===== src/rtl/mips_pkg.sv =====
// -----------------------------------------------------------------------------
// mips_pkg
// Shared encodings for the multi-cycle MIPS controller and its datapath:
// controller state encoding, opcode/funct constants, ALU_OP, ALUsrcB and
// PCsrc select codes, and the ALU operation class used by the ALU decoder.
// -----------------------------------------------------------------------------
package mips_pkg;

    typedef enum logic [3:0] {
        S_IF,
        S_ID,
        S_MEMADR,
        S_LW_MEM,
        S_LW_WB,
        S_SW_MEM,
        S_R_EX,
        S_R_WB,
        S_I_EX,
        S_I_WB,
        S_BEQ,
        S_J,
        S_JAL,
        S_JR,
        S_ERR
    } state_t;

    // Opcodes (IR[31:26])
    localparam logic [5:0] OP_RTYPE = 6'b000000;
    localparam logic [5:0] OP_LW    = 6'b100011;
    localparam logic [5:0] OP_SW    = 6'b101011;
    localparam logic [5:0] OP_ADDI  = 6'b001000;
    localparam logic [5:0] OP_SLTI  = 6'b001010;
    localparam logic [5:0] OP_BEQ   = 6'b000100;
    localparam logic [5:0] OP_J     = 6'b000010;
    localparam logic [5:0] OP_JAL   = 6'b000011;

    // R-type funct codes (IR[5:0])
    localparam logic [5:0] F_ADD = 6'b100000;
    localparam logic [5:0] F_SUB = 6'b100010;
    localparam logic [5:0] F_AND = 6'b100100;
    localparam logic [5:0] F_OR  = 6'b100101;
    localparam logic [5:0] F_SLT = 6'b101010;
    localparam logic [5:0] F_JR  = 6'b001000;

    // ALU_OP codes
    localparam logic [2:0] ALU_AND = 3'b000;
    localparam logic [2:0] ALU_OR  = 3'b001;
    localparam logic [2:0] ALU_ADD = 3'b010;
    localparam logic [2:0] ALU_SUB = 3'b110;

    // ALUsrcB codes
    localparam logic [1:0] SRCB_RT      = 2'b00;
    localparam logic [1:0] SRCB_FOUR    = 2'b01;
    localparam logic [1:0] SRCB_IMM     = 2'b10;
    localparam logic [1:0] SRCB_IMM_SH2 = 2'b11;

    // PCsrc codes
    localparam logic [1:0] PC_ALUOUT = 2'b00;
    localparam logic [1:0] PC_ALURES = 2'b01;
    localparam logic [1:0] PC_JUMP   = 2'b10;
    localparam logic [1:0] PC_RS     = 2'b11;

    // What the controller asks of the ALU decoder in a given state.
    typedef enum logic [1:0] {
        ALU_CLS_NONE,   // ALU unused: ALU_OP = 000
        ALU_CLS_ADD,
        ALU_CLS_SUB,
        ALU_CLS_FUNCT   // R-type: operation chosen by funct
    } alu_cls_t;

    // R-type funct values that execute through R_EX/R_WB (jr is handled apart).
    function automatic logic is_alu_funct(input logic [5:0] f);
        case (f)
            F_ADD, F_SUB, F_AND, F_OR, F_SLT: return 1'b1;
            default:                          return 1'b0;
        endcase
    endfunction

endpackage


===== src/rtl/mips_alu_decoder.sv =====
// -----------------------------------------------------------------------------
// mips_alu_decoder
// Combinational ALU control: turns the controller's ALU class plus the
// instruction funct field into an ALU_OP code and a set-less-than flag.
//   cls_i     in  ALU operation class requested by the current state
//   funct_i   in  6-bit R-type funct field
//   alu_op_o  out ALU_OP code (AND/OR/ADD/SUB)
//   slt_o     out high when the R-type operation is slt
// -----------------------------------------------------------------------------
module mips_alu_decoder
    import mips_pkg::*;
(
    input  alu_cls_t   cls_i,
    input  logic [5:0] funct_i,
    output logic [2:0] alu_op_o,
    output logic       slt_o
);

    // NOTE: every combinational output gets a default before the case so that
    // no path leaves it unassigned (which would infer a latch).
    always_comb begin
        alu_op_o = ALU_AND;
        slt_o    = 1'b0;
        case (cls_i)
            ALU_CLS_ADD: alu_op_o = ALU_ADD;
            ALU_CLS_SUB: alu_op_o = ALU_SUB;
            ALU_CLS_FUNCT: begin
                case (funct_i)
                    F_ADD: alu_op_o = ALU_ADD;
                    F_SUB: alu_op_o = ALU_SUB;
                    F_AND: alu_op_o = ALU_AND;
                    F_OR:  alu_op_o = ALU_OR;
                    F_SLT: begin
                        // slt is a subtract whose sign the datapath keeps
                        alu_op_o = ALU_SUB;
                        slt_o    = 1'b1;
                    end
                    default: alu_op_o = ALU_AND;
                endcase
            end
            default: alu_op_o = ALU_AND;
        endcase
    end

endmodule


===== src/rtl/mips_mc_controller.sv =====
// -----------------------------------------------------------------------------
// mips_mc_controller
// Moore control FSM for a multi-cycle MIPS subset (lw, sw, add, sub, and, or,
// slt, addi, slti, beq, j, jal, jr). Outputs depend only on the state register
// and the instruction fields captured during ID.
//   clk, rst                    clock, asynchronous active-high reset
//   opcode, funct               instruction fields, sampled in ID
//   ALUzero                     ALU zero flag (consumed by the datapath)
//   PCWrite, PCWriteCond        PC update strobes (datapath ANDs PCWriteCond
//                               with ALUzero)
//   IorD, IRWrite               memory address source, IR load
//   MemRead, MemWrite           memory strobes
//   MemToReg, RegDst, RegWrite  register-file write controls
//   Jal, slt                    r31 link write, set-less-than result select
//   ALUsrcA, ALUsrcB, ALU_OP    ALU operand selects and operation
//   PCsrc                       next-PC source
//   done                        pulse in the last state of each instruction
//   err                         illegal instruction seen; held until reset
// -----------------------------------------------------------------------------
module mips_mc_controller
    import mips_pkg::*;
(
    input  logic       clk,
    input  logic       rst,
    input  logic [5:0] opcode,
    input  logic [5:0] funct,
    input  logic       ALUzero,
    output logic       PCWrite,
    output logic       PCWriteCond,
    output logic       IorD,
    output logic       IRWrite,
    output logic       MemRead,
    output logic       MemWrite,
    output logic       MemToReg,
    output logic       RegDst,
    output logic       RegWrite,
    output logic       Jal,
    output logic       slt,
    output logic       ALUsrcA,
    output logic [1:0] ALUsrcB,
    output logic [2:0] ALU_OP,
    output logic [1:0] PCsrc,
    output logic       done,
    output logic       err
);

    state_t     state_q, state_d;
    logic [5:0] opcode_q, opcode_d;
    logic [5:0] funct_q, funct_d;

    alu_cls_t   alu_cls;
    logic [2:0] dec_alu_op;
    logic       dec_slt;

    // NOTE: sequential state uses non-blocking assignments so every register
    // updates from the values present before the clock edge.
    always_ff @(posedge clk or posedge rst) begin
        if (rst) begin
            state_q  <= S_IF;
            opcode_q <= '0;
            funct_q  <= '0;
        end else begin
            state_q  <= state_d;
            opcode_q <= opcode_d;
            funct_q  <= funct_d;
        end
    end

    // Instruction fields are captured during ID so later states decode from
    // registers rather than from the live IR bus.
    always_comb begin
        opcode_d = opcode_q;
        funct_d  = funct_q;
        if (state_q == S_ID) begin
            opcode_d = opcode;
            funct_d  = funct;
        end
    end

    // Next-state logic
    always_comb begin
        state_d = state_q;
        case (state_q)
            S_IF: state_d = S_ID;
            S_ID: begin
                case (opcode)
                    OP_LW, OP_SW: state_d = S_MEMADR;
                    OP_RTYPE: begin
                        if (funct == F_JR)           state_d = S_JR;
                        else if (is_alu_funct(funct)) state_d = S_R_EX;
                        else                         state_d = S_ERR;
                    end
                    OP_ADDI, OP_SLTI: state_d = S_I_EX;
                    OP_BEQ:           state_d = S_BEQ;
                    OP_J:             state_d = S_J;
                    OP_JAL:           state_d = S_JAL;
                    default:          state_d = S_ERR;
                endcase
            end
            S_MEMADR: state_d = (opcode_q == OP_LW) ? S_LW_MEM : S_SW_MEM;
            S_LW_MEM: state_d = S_LW_WB;
            S_R_EX:   state_d = S_R_WB;
            S_I_EX:   state_d = S_I_WB;
            S_LW_WB, S_SW_MEM, S_R_WB, S_I_WB,
            S_BEQ, S_J, S_JAL, S_JR: state_d = S_IF;
            S_ERR:    state_d = S_ERR;   // only rst leaves ERR
            default:  state_d = S_IF;    // unused encoding
        endcase
    end

    // Output decode
    always_comb begin
        PCWrite     = 1'b0;
        PCWriteCond = 1'b0;
        IorD        = 1'b0;
        IRWrite     = 1'b0;
        MemRead     = 1'b0;
        MemWrite    = 1'b0;
        MemToReg    = 1'b0;
        RegDst      = 1'b0;
        RegWrite    = 1'b0;
        Jal         = 1'b0;
        slt         = 1'b0;
        ALUsrcA     = 1'b0;
        ALUsrcB     = SRCB_RT;
        PCsrc       = PC_ALUOUT;
        done        = 1'b0;
        err         = 1'b0;
        alu_cls     = ALU_CLS_NONE;
        case (state_q)
            S_IF: begin
                MemRead = 1'b1;
                IRWrite = 1'b1;
                ALUsrcB = SRCB_FOUR;
                alu_cls = ALU_CLS_ADD;
                PCsrc   = PC_ALURES;
                PCWrite = 1'b1;
            end
            S_ID: begin
                ALUsrcB = SRCB_IMM_SH2;   // branch target into ALUOut
                alu_cls = ALU_CLS_ADD;
            end
            S_MEMADR: begin
                ALUsrcA = 1'b1;
                ALUsrcB = SRCB_IMM;
                alu_cls = ALU_CLS_ADD;
            end
            S_LW_MEM: begin
                IorD    = 1'b1;
                MemRead = 1'b1;
            end
            S_LW_WB: begin
                MemToReg = 1'b1;
                RegWrite = 1'b1;
                done     = 1'b1;
            end
            S_SW_MEM: begin
                IorD     = 1'b1;
                MemWrite = 1'b1;
                done     = 1'b1;
            end
            S_R_EX: begin
                ALUsrcA = 1'b1;
                alu_cls = ALU_CLS_FUNCT;
            end
            S_R_WB: begin
                RegDst   = 1'b1;
                RegWrite = 1'b1;
                alu_cls  = ALU_CLS_FUNCT;   // keep ALU_OP stable through write-back
                slt      = dec_slt;
                done     = 1'b1;
            end
            S_I_EX: begin
                ALUsrcA = 1'b1;
                ALUsrcB = SRCB_IMM;
                alu_cls = (opcode_q == OP_SLTI) ? ALU_CLS_SUB : ALU_CLS_ADD;
            end
            S_I_WB: begin
                RegWrite = 1'b1;
                slt      = (opcode_q == OP_SLTI);
                done     = 1'b1;
            end
            S_BEQ: begin
                ALUsrcA     = 1'b1;
                alu_cls     = ALU_CLS_SUB;
                PCsrc       = PC_ALUOUT;
                PCWriteCond = 1'b1;
                done        = 1'b1;
            end
            S_J: begin
                PCsrc   = PC_JUMP;
                PCWrite = 1'b1;
                done    = 1'b1;
            end
            S_JAL: begin
                PCsrc    = PC_JUMP;
                PCWrite  = 1'b1;
                Jal      = 1'b1;
                RegWrite = 1'b1;   // r31 <= PC+4
                done     = 1'b1;
            end
            S_JR: begin
                PCsrc   = PC_RS;
                PCWrite = 1'b1;
                done    = 1'b1;
            end
            S_ERR: err = 1'b1;
            default: ;
        endcase
    end

    mips_alu_decoder u_alu_decoder (
        .cls_i    (alu_cls),
        .funct_i  (funct_q),
        .alu_op_o (dec_alu_op),
        .slt_o    (dec_slt)
    );

    assign ALU_OP = dec_alu_op;

endmodule


===== config.mk =====
export PLATFORM = ihp-sg13g2
export DESIGN_NAME = mips_mc_controller
export DESIGN_NICKNAME = d
export VERILOG_FILES = /design/src/rtl/mips_pkg.sv /design/src/rtl/mips_alu_decoder.sv /design/src/rtl/mips_mc_controller.sv
export SDC_FILE = /design/constraint.sdc
export NUM_CORES = 1
export LEC_CHECK = 0
export ABC_AREA = 1
export BUFFER_PORTS_ARGS = -buffer_cell sg13g2_buf_2
export CAP_MARGIN = 25
export CELL_PAD_IN_SITES_DETAIL_PLACEMENT = 2
export CELL_PAD_IN_SITES_GLOBAL_PLACEMENT = 2
export CORE_MARGIN = 25
export CORE_UTILIZATION = 33
export CTS_BUF_LIST = sg13g2_buf_8 sg13g2_buf_16
export DETAILED_ROUTE_END_ITERATION = 8
export GPL_TIMING_DRIVEN = 0
export PLACE_DENSITY = 0.84
export SYNTH_ARGS = -nofsm -noshare
export SYNTH_HDL_FRONTEND = slang
export SYNTH_HIERARCHICAL = 1
export SYNTH_SLANG_ARGS = --single-unit

===== constraint.sdc =====
create_clock -name clk -period 1.8 [get_ports clk]
set_input_delay 0.36 -clock clk [delete_from_list [all_inputs] [get_ports clk]]
set_output_delay 0.36 -clock clk [all_outputs]
set_load 0.05 [all_outputs]

===== ihp-sg13g2_excerpts/config.mk =====
# Excerpt of ihp-sg13g2/config.mk
# The design's config.mk overrides what is set with ?=.
export DONT_USE_CELLS += \
sg13g2_lgcp_1 \
sg13g2_sighold \
sg13g2_slgcp_1 \
sg13g2_dfrbp_2
export CORE_MARGIN ?= 17.5
export PLACE_DENSITY ?= 0.65
export MIN_ROUTING_LAYER    ?= Metal2
export MAX_ROUTING_LAYER    ?= Metal5

===== ihp-sg13g2_excerpts/tech.lef =====
# Excerpt of ihp-sg13g2/lef/sg13g2_tech.lef
LAYER Metal1
  TYPE ROUTING ;
  DIRECTION HORIZONTAL ;
  PITCH 0.42 ;
  WIDTH 0.16 ;
END Metal1
LAYER Metal2
  TYPE ROUTING ;
  DIRECTION VERTICAL ;
  PITCH 0.48 ;
  WIDTH 0.20 ;
END Metal2
LAYER Metal3
  TYPE ROUTING ;
  DIRECTION HORIZONTAL ;
  PITCH 0.42 ;
  WIDTH 0.20 ;
END Metal3
LAYER Metal4
  TYPE ROUTING ;
  DIRECTION VERTICAL ;
  PITCH 0.48 ;
  WIDTH 0.20 ;
END Metal4
LAYER Metal5
  TYPE ROUTING ;
  DIRECTION HORIZONTAL ;
  PITCH 0.42 ;
  WIDTH 0.20 ;
END Metal5
# Excerpt of ihp-sg13g2/lef/sg13g2_stdcell.lef
SITE CoreSite
  CLASS CORE ;
  SIZE 0.48 BY 3.78 ;
END CoreSite

===== ihp-sg13g2_excerpts/setRC.tcl =====
# Excerpt of ihp-sg13g2/setRC.tcl
# kohm/um and pF/um, for estimates until the routed wires are extracted.
set_layer_rc -layer Metal2 -resistance 2.53519E-03 -capacitance 1.69121E-04
set_layer_rc -layer Metal3 -resistance 1.54329E-03 -capacitance 1.82832E-04
set_layer_rc -layer Metal4 -resistance 6.31424E-04 -capacitance 1.66454E-04
set_layer_rc -layer Metal5 -resistance 6.84051E-04 -capacitance 8.57431E-05
set_wire_rc -signal -resistance 2.07259E-03 -capacitance 1.73072E-04
set_wire_rc -clock -resistance 2.48603E-03 -capacitance 1.44812E-04

===== ihp-sg13g2_excerpts/cells.lib =====
/* Excerpt of the cell library that the flow read, with its values unchanged. Cells: for some kinds
   of gate, the type with the most instances after synthesis. It also covers part of the worst setup
   path after synthesis. Delay tables are given for some arcs of that path. Everything else is left
   out. */
/* ihp-sg13g2/lib/sg13g2_stdcell_typ_1p20V_25C.lib */
library (sg13g2_stdcell_typ_1p20V_25C) {
  delay_model : table_lookup;
  capacitive_load_unit (1,pf);
  leakage_power_unit : "1pW";
  time_unit : "1ns";
  voltage_unit : "1V";
  input_threshold_pct_fall : 50;
  input_threshold_pct_rise : 50;
  nom_temperature : 25;
  nom_voltage : 1.2;
  output_threshold_pct_fall : 50;
  output_threshold_pct_rise : 50;
  slew_lower_threshold_pct_fall : 20;
  slew_lower_threshold_pct_rise : 20;
  slew_upper_threshold_pct_fall : 80;
  slew_upper_threshold_pct_rise : 80;
  operating_conditions (sg13g2_stdcell_typ_1p20V_25C) {
    process : 1;
    temperature : 25;
    voltage : 1.2;
  }
  lu_table_template (TIMING_DELAY_7x7ds1) {
    variable_1 : input_net_transition;
    variable_2 : total_output_net_capacitance;
  }
  cell (sg13g2_dfrbpq_1) {
    area : 48.9888;
    cell_leakage_power : 510.516;
    pin (Q) {
      direction : "output";
      function : "IQ";
      max_capacitance : 0.3;
    }
    pin (CLK) {
      direction : "input";
      capacitance : 0.00276968;
      rise_capacitance : 0.00296935;
      fall_capacitance : 0.00253673;
    }
    pin (D) {
      direction : "input";
      capacitance : 0.00141962;
      rise_capacitance : 0.00140953;
      fall_capacitance : 0.00142972;
    }
    pin (RESET_B) {
      direction : "input";
      capacitance : 0.00508666;
      rise_capacitance : 0.00509659;
      fall_capacitance : 0.00507838;
    }
    ff (IQ,IQN) {
      clear : "RESET_B'";
      clocked_on : "CLK";
      next_state : "D";
    }
  }
  cell (sg13g2_inv_1) {
    area : 5.4432;
    cell_leakage_power : 63.0032;
    pin (Y) {
      direction : "output";
      function : "!(A)";
      max_capacitance : 0.3;
      timing () {
        related_pin : "A";
        timing_sense : negative_unate;
        timing_type : combinational;
        cell_rise (TIMING_DELAY_7x7ds1) {
          index_1 ("0.0186, 0.0966, 0.174, 0.3294, 0.6408, 1.263, 2.5074");
          index_2 ("0.001, 0.0234, 0.039, 0.0648, 0.108, 0.18, 0.3");
          values ( \
            "0.0205647, 0.0848969, 0.128137, 0.199515, 0.318905, 0.518173, 0.849492", \
            "0.0398334, 0.127379, 0.172342, 0.243951, 0.363448, 0.563548, 0.894211", \
            "0.0494593, 0.16103, 0.211237, 0.285953, 0.405855, 0.604919, 0.93662", \
            "0.06145, 0.213087, 0.276414, 0.363301, 0.491278, 0.693125, 1.02497", \
            "0.0755205, 0.288689, 0.374069, 0.487653, 0.64212, 0.86334, 1.20383", \
            "0.0904964, 0.386189, 0.508826, 0.663145, 0.869187, 1.1435, 1.52963", \
            "0.103076, 0.507299, 0.680755, 0.904929, 1.19043, 1.56201, 2.05537" \
          );
        }
      }
    }
    pin (A) {
      direction : "input";
      capacitance : 0.00286745;
      rise_capacitance : 0.0029192;
      fall_capacitance : 0.00281571;
    }
  }
  cell (sg13g2_nand2_1) {
    area : 7.2576;
    cell_leakage_power : 81.2456;
    pin (Y) {
      direction : "output";
      function : "!(A*B)";
      max_capacitance : 0.3;
      timing () {
        related_pin : "A";
        timing_sense : negative_unate;
        timing_type : combinational;
        cell_fall (TIMING_DELAY_7x7ds1) {
          index_1 ("0.0186, 0.0966, 0.174, 0.3294, 0.6408, 1.263, 2.5074");
          index_2 ("0.001, 0.0234, 0.039, 0.0648, 0.108, 0.18, 0.3");
          values ( \
            "0.0301493, 0.124142, 0.187883, 0.29313, 0.469409, 0.762919, 1.25192", \
            "0.0529312, 0.165599, 0.230177, 0.335584, 0.511926, 0.805905, 1.2946", \
            "0.0657727, 0.201198, 0.27019, 0.377409, 0.55381, 0.84744, 1.33675", \
            "0.083334, 0.257155, 0.338092, 0.455491, 0.636576, 0.930417, 1.41947", \
            "0.108238, 0.339725, 0.442995, 0.58445, 0.789091, 1.09727, 1.58804", \
            "0.142924, 0.458353, 0.594399, 0.778627, 1.03151, 1.38982, 1.91688", \
            "0.191579, 0.617376, 0.80621, 1.05328, 1.38733, 1.84044, 2.47157" \
          );
        }
      }
    }
    pin (A) {
      direction : "input";
      capacitance : 0.00288593;
      rise_capacitance : 0.00292764;
      fall_capacitance : 0.00284422;
    }
    pin (B) {
      direction : "input";
      capacitance : 0.00297812;
      rise_capacitance : 0.00309603;
      fall_capacitance : 0.0028602;
    }
  }
  cell (sg13g2_nor2_1) {
    area : 7.2576;
    cell_leakage_power : 82.9235;
    pin (Y) {
      direction : "output";
      function : "!(A+B)";
      max_capacitance : 0.3;
    }
    pin (A) {
      direction : "input";
      capacitance : 0.00304068;
      rise_capacitance : 0.00301218;
      fall_capacitance : 0.00306918;
    }
    pin (B) {
      direction : "input";
      capacitance : 0.00291906;
      rise_capacitance : 0.00299277;
      fall_capacitance : 0.00284534;
    }
  }
}

* Word level (Yosys, flattened, before mapping)
Cells that the tools add are included.
Operators by class: equality and inequality tests 36, reductions and logical operators 16, mux-type cells 31
Operators with widths (count):
- $eq 6x6->1 const B | 12
- $eq 4x4->1 const B | 7
- $pmux 4 s7 | 1
- $eq 6x4->1 const B | 4
- $pmux 4 s6 | 1
- $mux 1 | 19
- $pmux 3 s3 | 2
- $eq 4x3->1 const B | 4
- $reduce_or 2->1 | 8
- $eq 6x2->1 const B | 2
- $pmux 2 s3 | 2
- $reduce_or 4->1 | 3
- $eq 4x2->1 const B | 2
- $mux 4 | 2
- $pmux 2 s4 | 1
- $reduce_or 8->1 | 1
- $eq 6x3->1 const B | 1
- $logic_not 6->1 | 1
- $reduce_or 5->1 | 1
- $eq 2x2->1 const B | 2
- $eq 4x1->1 const B | 1
- $logic_not 4->1 | 1
- $mux 3 | 1
- $reduce_or 3->1 | 1
- 3 further kinds | 3
Storage, ports and cells: word-level logic and storage cells 86, bits of input ports 15, flip-flop bits (word level) 16, output and inout bits 21

* Depth between registers and ports, before layout
word-level depth 10, mapped depth 11, depth with buffers taken out 11

* Modules after synthesis
The synthesis kept the hierarchy.
By module, submodules not included:
- mips_mc_controller | area an instance 1974.0 um^2, times used 1, seq. area each 783.8 um^2, cells each 160
- mips_alu_decoder | area an instance 154.2 um^2, times used 1, seq. area each 0.0 um^2, cells each 19

* Worst setup path after synthesis
Ideal clock, no wire load.
path type register -> output, from reg state_q[1], to out ALU_OP[0], buffers on the path 0, data arrival time 1.440 ns, cell stages (with the launch flop) 11, slack 0.000 ns, required time 1.440 ns, cell sequence dfrbpq_1 -> inv_1 -> nor2_1 -> inv_1 -> nor2_1 -> nor2b_1 -> o21ai_1 -> nand2_1 -> inv_1 -> nand3_1 -> nor2_1
On the way: word-level cells in the longest chain between the ends 5
RTL lines:
- start: declaration | RTL line mips_mc_controller.sv:47 | state_t state_q, state_d;
- start signal: assignment | RTL line mips_mc_controller.sv:63 | state_q <= state_d;
- $eq 4x1->1 (tied with other cells) | RTL line mips_mc_controller.sv:130 | case (state_q)
- $reduce_or 3->1 (no line) / $reduce_or 2->1 (equally long branches)
- $pmux 2 s4 (*) | RTL line mips_mc_controller.sv:130
- via alu_cls[1] | RTL line mips_mc_controller.sv:51 | alu_cls_t alu_cls;
- $eq 2x2->1 / $eq 2x1->1 (equally long branches) | RTL line mips_alu_decoder.sv:24 | case (cls_i)
- $pmux 3 s3 (*) | RTL line mips_alu_decoder.sv:24
- end: declaration | RTL line mips_mc_controller.sv:41 | output logic [2:0] ALU_OP,
The timed path passes the listed nets; every way through them passes the cells marked *.

* Final worst setup path
from reg opcode_q[1], to out slt
On the way: word-level cells in the longest chain between the ends 6
RTL lines:
- start: declaration | RTL line mips_mc_controller.sv:48 | logic [5:0] opcode_q, opcode_d;
- start signal: assignment | RTL line mips_mc_controller.sv:64 | opcode_q <= opcode_d;
- $eq 6x4->1 | RTL line mips_mc_controller.sv:176 | alu_cls = (opcode_q == OP_SLTI) ? ALU_CLS_SUB : ALU_CLS_ADD;
- $mux 2 | RTL line mips_mc_controller.sv:176
- $pmux 2 s4 | RTL line mips_mc_controller.sv:130
- via alu_cls[1] | RTL line mips_mc_controller.sv:51
- $eq 2x2->1 | RTL line mips_alu_decoder.sv:24
- $mux 1 | RTL line mips_alu_decoder.sv:24
- via dec_slt | RTL line mips_mc_controller.sv:53 | logic dec_slt;
- $pmux 1 s2 | RTL line mips_mc_controller.sv:130
- end: declaration | RTL line mips_mc_controller.sv:38 | output logic slt,
The timed path passes the listed nets, and every way through them passes these cells.

* Cells and area after synthesis, for the excerpt's cell types
Instances and area:
- nand2_1 | count 33, area 239.5 um^2
- nor2_1 | count 29, area 210.5 um^2
- inv_1 | count 29, area 157.9 um^2
- dfrbpq_1 | count 16, area 783.8 um^2
- types not in the excerpt (14) | count 72, area 736.6 um^2
- all cells | count 179, area 2128.3 um^2

* Slew, load and delay along the worst setup path after synthesis
Ideal clock, no wire load.
Launch: path type register -> output, launch clock arrival 0.0000 ns
Arcs:
- dfrbpq_1 | timing arc CLK->Q, edges rise->rise, slew at the input 0.0000 ns, fanout 6, load 0.0208 pF, cell delay 0.2049 ns
- inv_1 | timing arc A->Y, edges rise->fall, slew at the input 0.0932 ns, fanout 2, load 0.0059 pF, cell delay 0.0556 ns
- nor2_1 | timing arc B->Y, edges fall->rise, slew at the input 0.0384 ns, fanout 1, load 0.0029 pF, cell delay 0.0529 ns
- inv_1 | timing arc A->Y, edges rise->fall, slew at the input 0.0467 ns, fanout 5, load 0.0149 pF, cell delay 0.0652 ns
- nor2_1 | timing arc A->Y, edges fall->rise, slew at the input 0.0556 ns, fanout 3, load 0.0560 pF, cell delay 0.3755 ns
- nor2b_1 | timing arc A->Y, edges rise->fall, slew at the input 0.4691 ns, fanout 1, load 0.0031 pF, cell delay 0.0924 ns
- o21ai_1 | timing arc B1->Y, edges fall->rise, slew at the input 0.0806 ns, fanout 2, load 0.0058 pF, cell delay 0.0653 ns
- nand2_1 | timing arc A->Y, edges rise->fall, slew at the input 0.1110 ns, fanout 2, load 0.0058 pF, cell delay 0.0806 ns
- inv_1 | timing arc A->Y, edges fall->rise, slew at the input 0.0611 ns, fanout 2, load 0.0060 pF, cell delay 0.0483 ns
- nand3_1 | timing arc A->Y, edges rise->fall, slew at the input 0.0406 ns, fanout 1, load 0.0028 pF, cell delay 0.0626 ns
- nor2_1 | timing arc B->Y, edges fall->rise, slew at the input 0.0528 ns, fanout 1, load 0.0500 pF, cell delay 0.3368 ns
At the end point: data arrival time 1.4401 ns, required time 1.4400 ns, slack -0.0001 ns

==> metrics <==
share of cells above drive strength 1=28.63%; wire per inst=25.43 microns; global routing's busiest layer=Metal2; FF-to-FF End=opcode_q[2]; Root Buffer=buf_8; setup slack, reg-to-reg=0.57 ns; final wirelength=5772 microns; H-tree levels=2; Setup crit start=opcode_q[1]; GRT Overall Usage=4.732%; Max Slew Vio Count=0; Pre-Repair DR Iteration Count=4; top post-synthesis cells by count=nand2_1 (33), inv_1 (29), nor2_1 (29); final global-route overflow total=0; Maximum Capacitance Violations=0; routed via count=1246; synthesized instance count=179; setup TNS=0 ns; measured slew at the worst slew-check pin=0.2502 ns; Die Y=130.3 microns; Synth Register Bits=16; Power Total=2.210 mW; cell taking the most area after synthesis=dfrbpq_1; remaining antenna violation count=0; FF/Latch Area=789.3 sq um; diode count=0; die area=0.01698 sq mm; largest buffer count on any clock path=2; leakage power=214.3 nW; I/O pin count=36; hold buffers post-CTS=0; Final setup viols=0; final count of hold timing violations=0; die width=130.3 microns; Clock Latency Late Sink=0.14 ns; Worst Path Required=1.44 ns; initial antenna violation count=0; Layout area overhead=24.98%; Worst Hold Path Cells=2; mean post-synth cell area=11.89 sq um; largest net degree at the start of global routing=9; RSZ-0062 raised after global routing=no; clk_skew=0.002295 ns; Initial DRC Count=73; Fillers=447; n_taps=0; Starting Density=35.33%; top-count cell post-synth=nand2_1; DRC=0; Cell variety after synth=18; vias per cell=5.489; Metal4 Use GR=0%; WP data arrival=1.28 ns; Clk pin slew, worst setup/hold paths=0.02 ns; status=completed; Seq/Total Area, Yosys=36.83%; multi-input logic area=0.001129 sq mm; Worst setup EP type=primary output; grt Metal3 use=7.243%; HP Start=opcode_q[1]; post-DP HPWL=4794 microns; VDD IR max=5.444 mV; worst-path fanout max=3; Sink Count=16; nets@finish=244; Metal2 usage=12.25%; CP startpoint kind=flip-flop; Hold Path Class=flip-flop to flip-flop; reg2reg path depth=7; Fmax=609.0 MHz; syn_nets=194; worst min-delay path endpoint=opcode_q[1]; period utilization=91.23%; Placer Congestion=0.5335; min Tclk post-route=1.642 ns; Synth area leaders=dfrbpq_1 (37%), nand2_1 (11%), nor2_1 (9.9%); Syn Std Cell Area=0.002128 sq mm; CTS tree=built; pins over their fanout limit=0; first-pass GRT wire length=9151 microns; PwrDens=830.9 mW/mm^2; Yosys warning total=4; worst r2r src=state_q[0]; TritonCTS Buffers=5; Max-slew headroom=90.02%; vias in the first global route=1360; Synth top area share=36.83%; cell row count=20; count of input and output buffers=34; Main synth FF type=dfrbpq_1; Core ar.=0.006024 sq mm; Worst Path Class, Setup=flip-flop to primary output
-- power by group --
part | switching, mW | internal [mW] | total [mW]
registers | 0.0880 | 0.723 | 0.811
clock network | 0.102 | 0.204 | 0.306
logic | 0.734 | 0.359 | 1.09
-- sequential cells by signal (all words and copies together), names as in the netlist --
signal / cells
state_q: 4
funct_q: 6
opcode_q: 6
-- repair_timing --
item | in CTS | in global routing
pin swaps | 0 | 3
hold endpoints to repair | 0 | 0
gates resized for setup | 4 | 7
setup buffers | 0 | 4
endpoints found under the setup margin | 3 | 3
-- cell usage in the layout (no fill, tap or decap) --
master and count:
dfrbpq_2 3, a22oi_1 1, a21oi_1 8, nor2b_1 11, nand3_1 11, inv_4 1, buf_4 1, nor2_1 25
buf_2 34, o21ai_1 14, nor2b_2 1, nand2b_1 3, nor2_2 11, inv_2 6, buf_1 8, inv_1 26
nand4_1 2, nor3_1 3, dfrbpq_1 13, buf_8 7, nor3_2 1, mux2_1 4, nand2_1 33
-- metal layers --
layer   up-vias  wire (microns)
Metal5        -               0
Metal4        0              43
Metal3        8            2457
Metal2      572            3270
Metal1      666               -
-- worst max-delay path by stage --
stage | slack (ns) | end | cells after the start
floorplan | 0.18 | ALU_OP[0] | 10
global placement | 0.10 | slt | 10
detailed placement | 0.05 | slt | 10
CTS | 0.009 | slt | 11
global route | 0.006 | slt | 10
finish | 0.16 | slt | 10
-- cell families after synthesis --
group                  after synthesis  share of synthesized area [%]
multiplexers                         4                          3.410
AND/OR/NAND/NOR                    101                          38.70
AO/OA/AOI/OAI                       23                          9.888
flip-flops                          16                          36.83
buffers and inverters               35                          11.17
-- through the flow --
stage / area (sq um) / hold slack (ns) / cells / worst slack (ns) / utilization [%]
after floorplan: 2132 / 0.2793 / 179 / 0.1784 / -
after global placement: 2440 / 0.2908 / 213 / 0.1003 / 40.51
after detailed placement: 2477 / 0.2964 / 218 / 0.05392 / 41.11
after CTS: 2609 / 0.3065 / 223 / 0.009081 / 43.31
after global routing: 2660 / 0.3414 / 227 / 0.005897 / 44.16
final: 2660 / 0.3163 / 227 / 0.1579 / 44.16
-- final cells by class --
| cell class | instances | share of cell area (%) |
|---|---|---|
| multi-input combinational | 128 | 42.43 |
| sequential | 16 | 29.67 |
| timing repair buffer | 43 | 14.32 |
| inverter | 33 | 7.367 |
| clock buffer | 5 | 4.434 |
| buffer | 2 | 1.774 |
-- critical path, cell delays in order (launching register included) --
cell,delay (ns)
dfrbpq_1,0.17
inv_1,0.05
nor3_2,0.10
nand4_1,0.12
buf_2,0.11
o21ai_1,0.12
nand2_1,0.09
nor3_1,0.12
nand2_1,0.08
o21ai_1,0.05
buf_4,0.15
No activity file was read; power rests on OpenSTA's default activity.
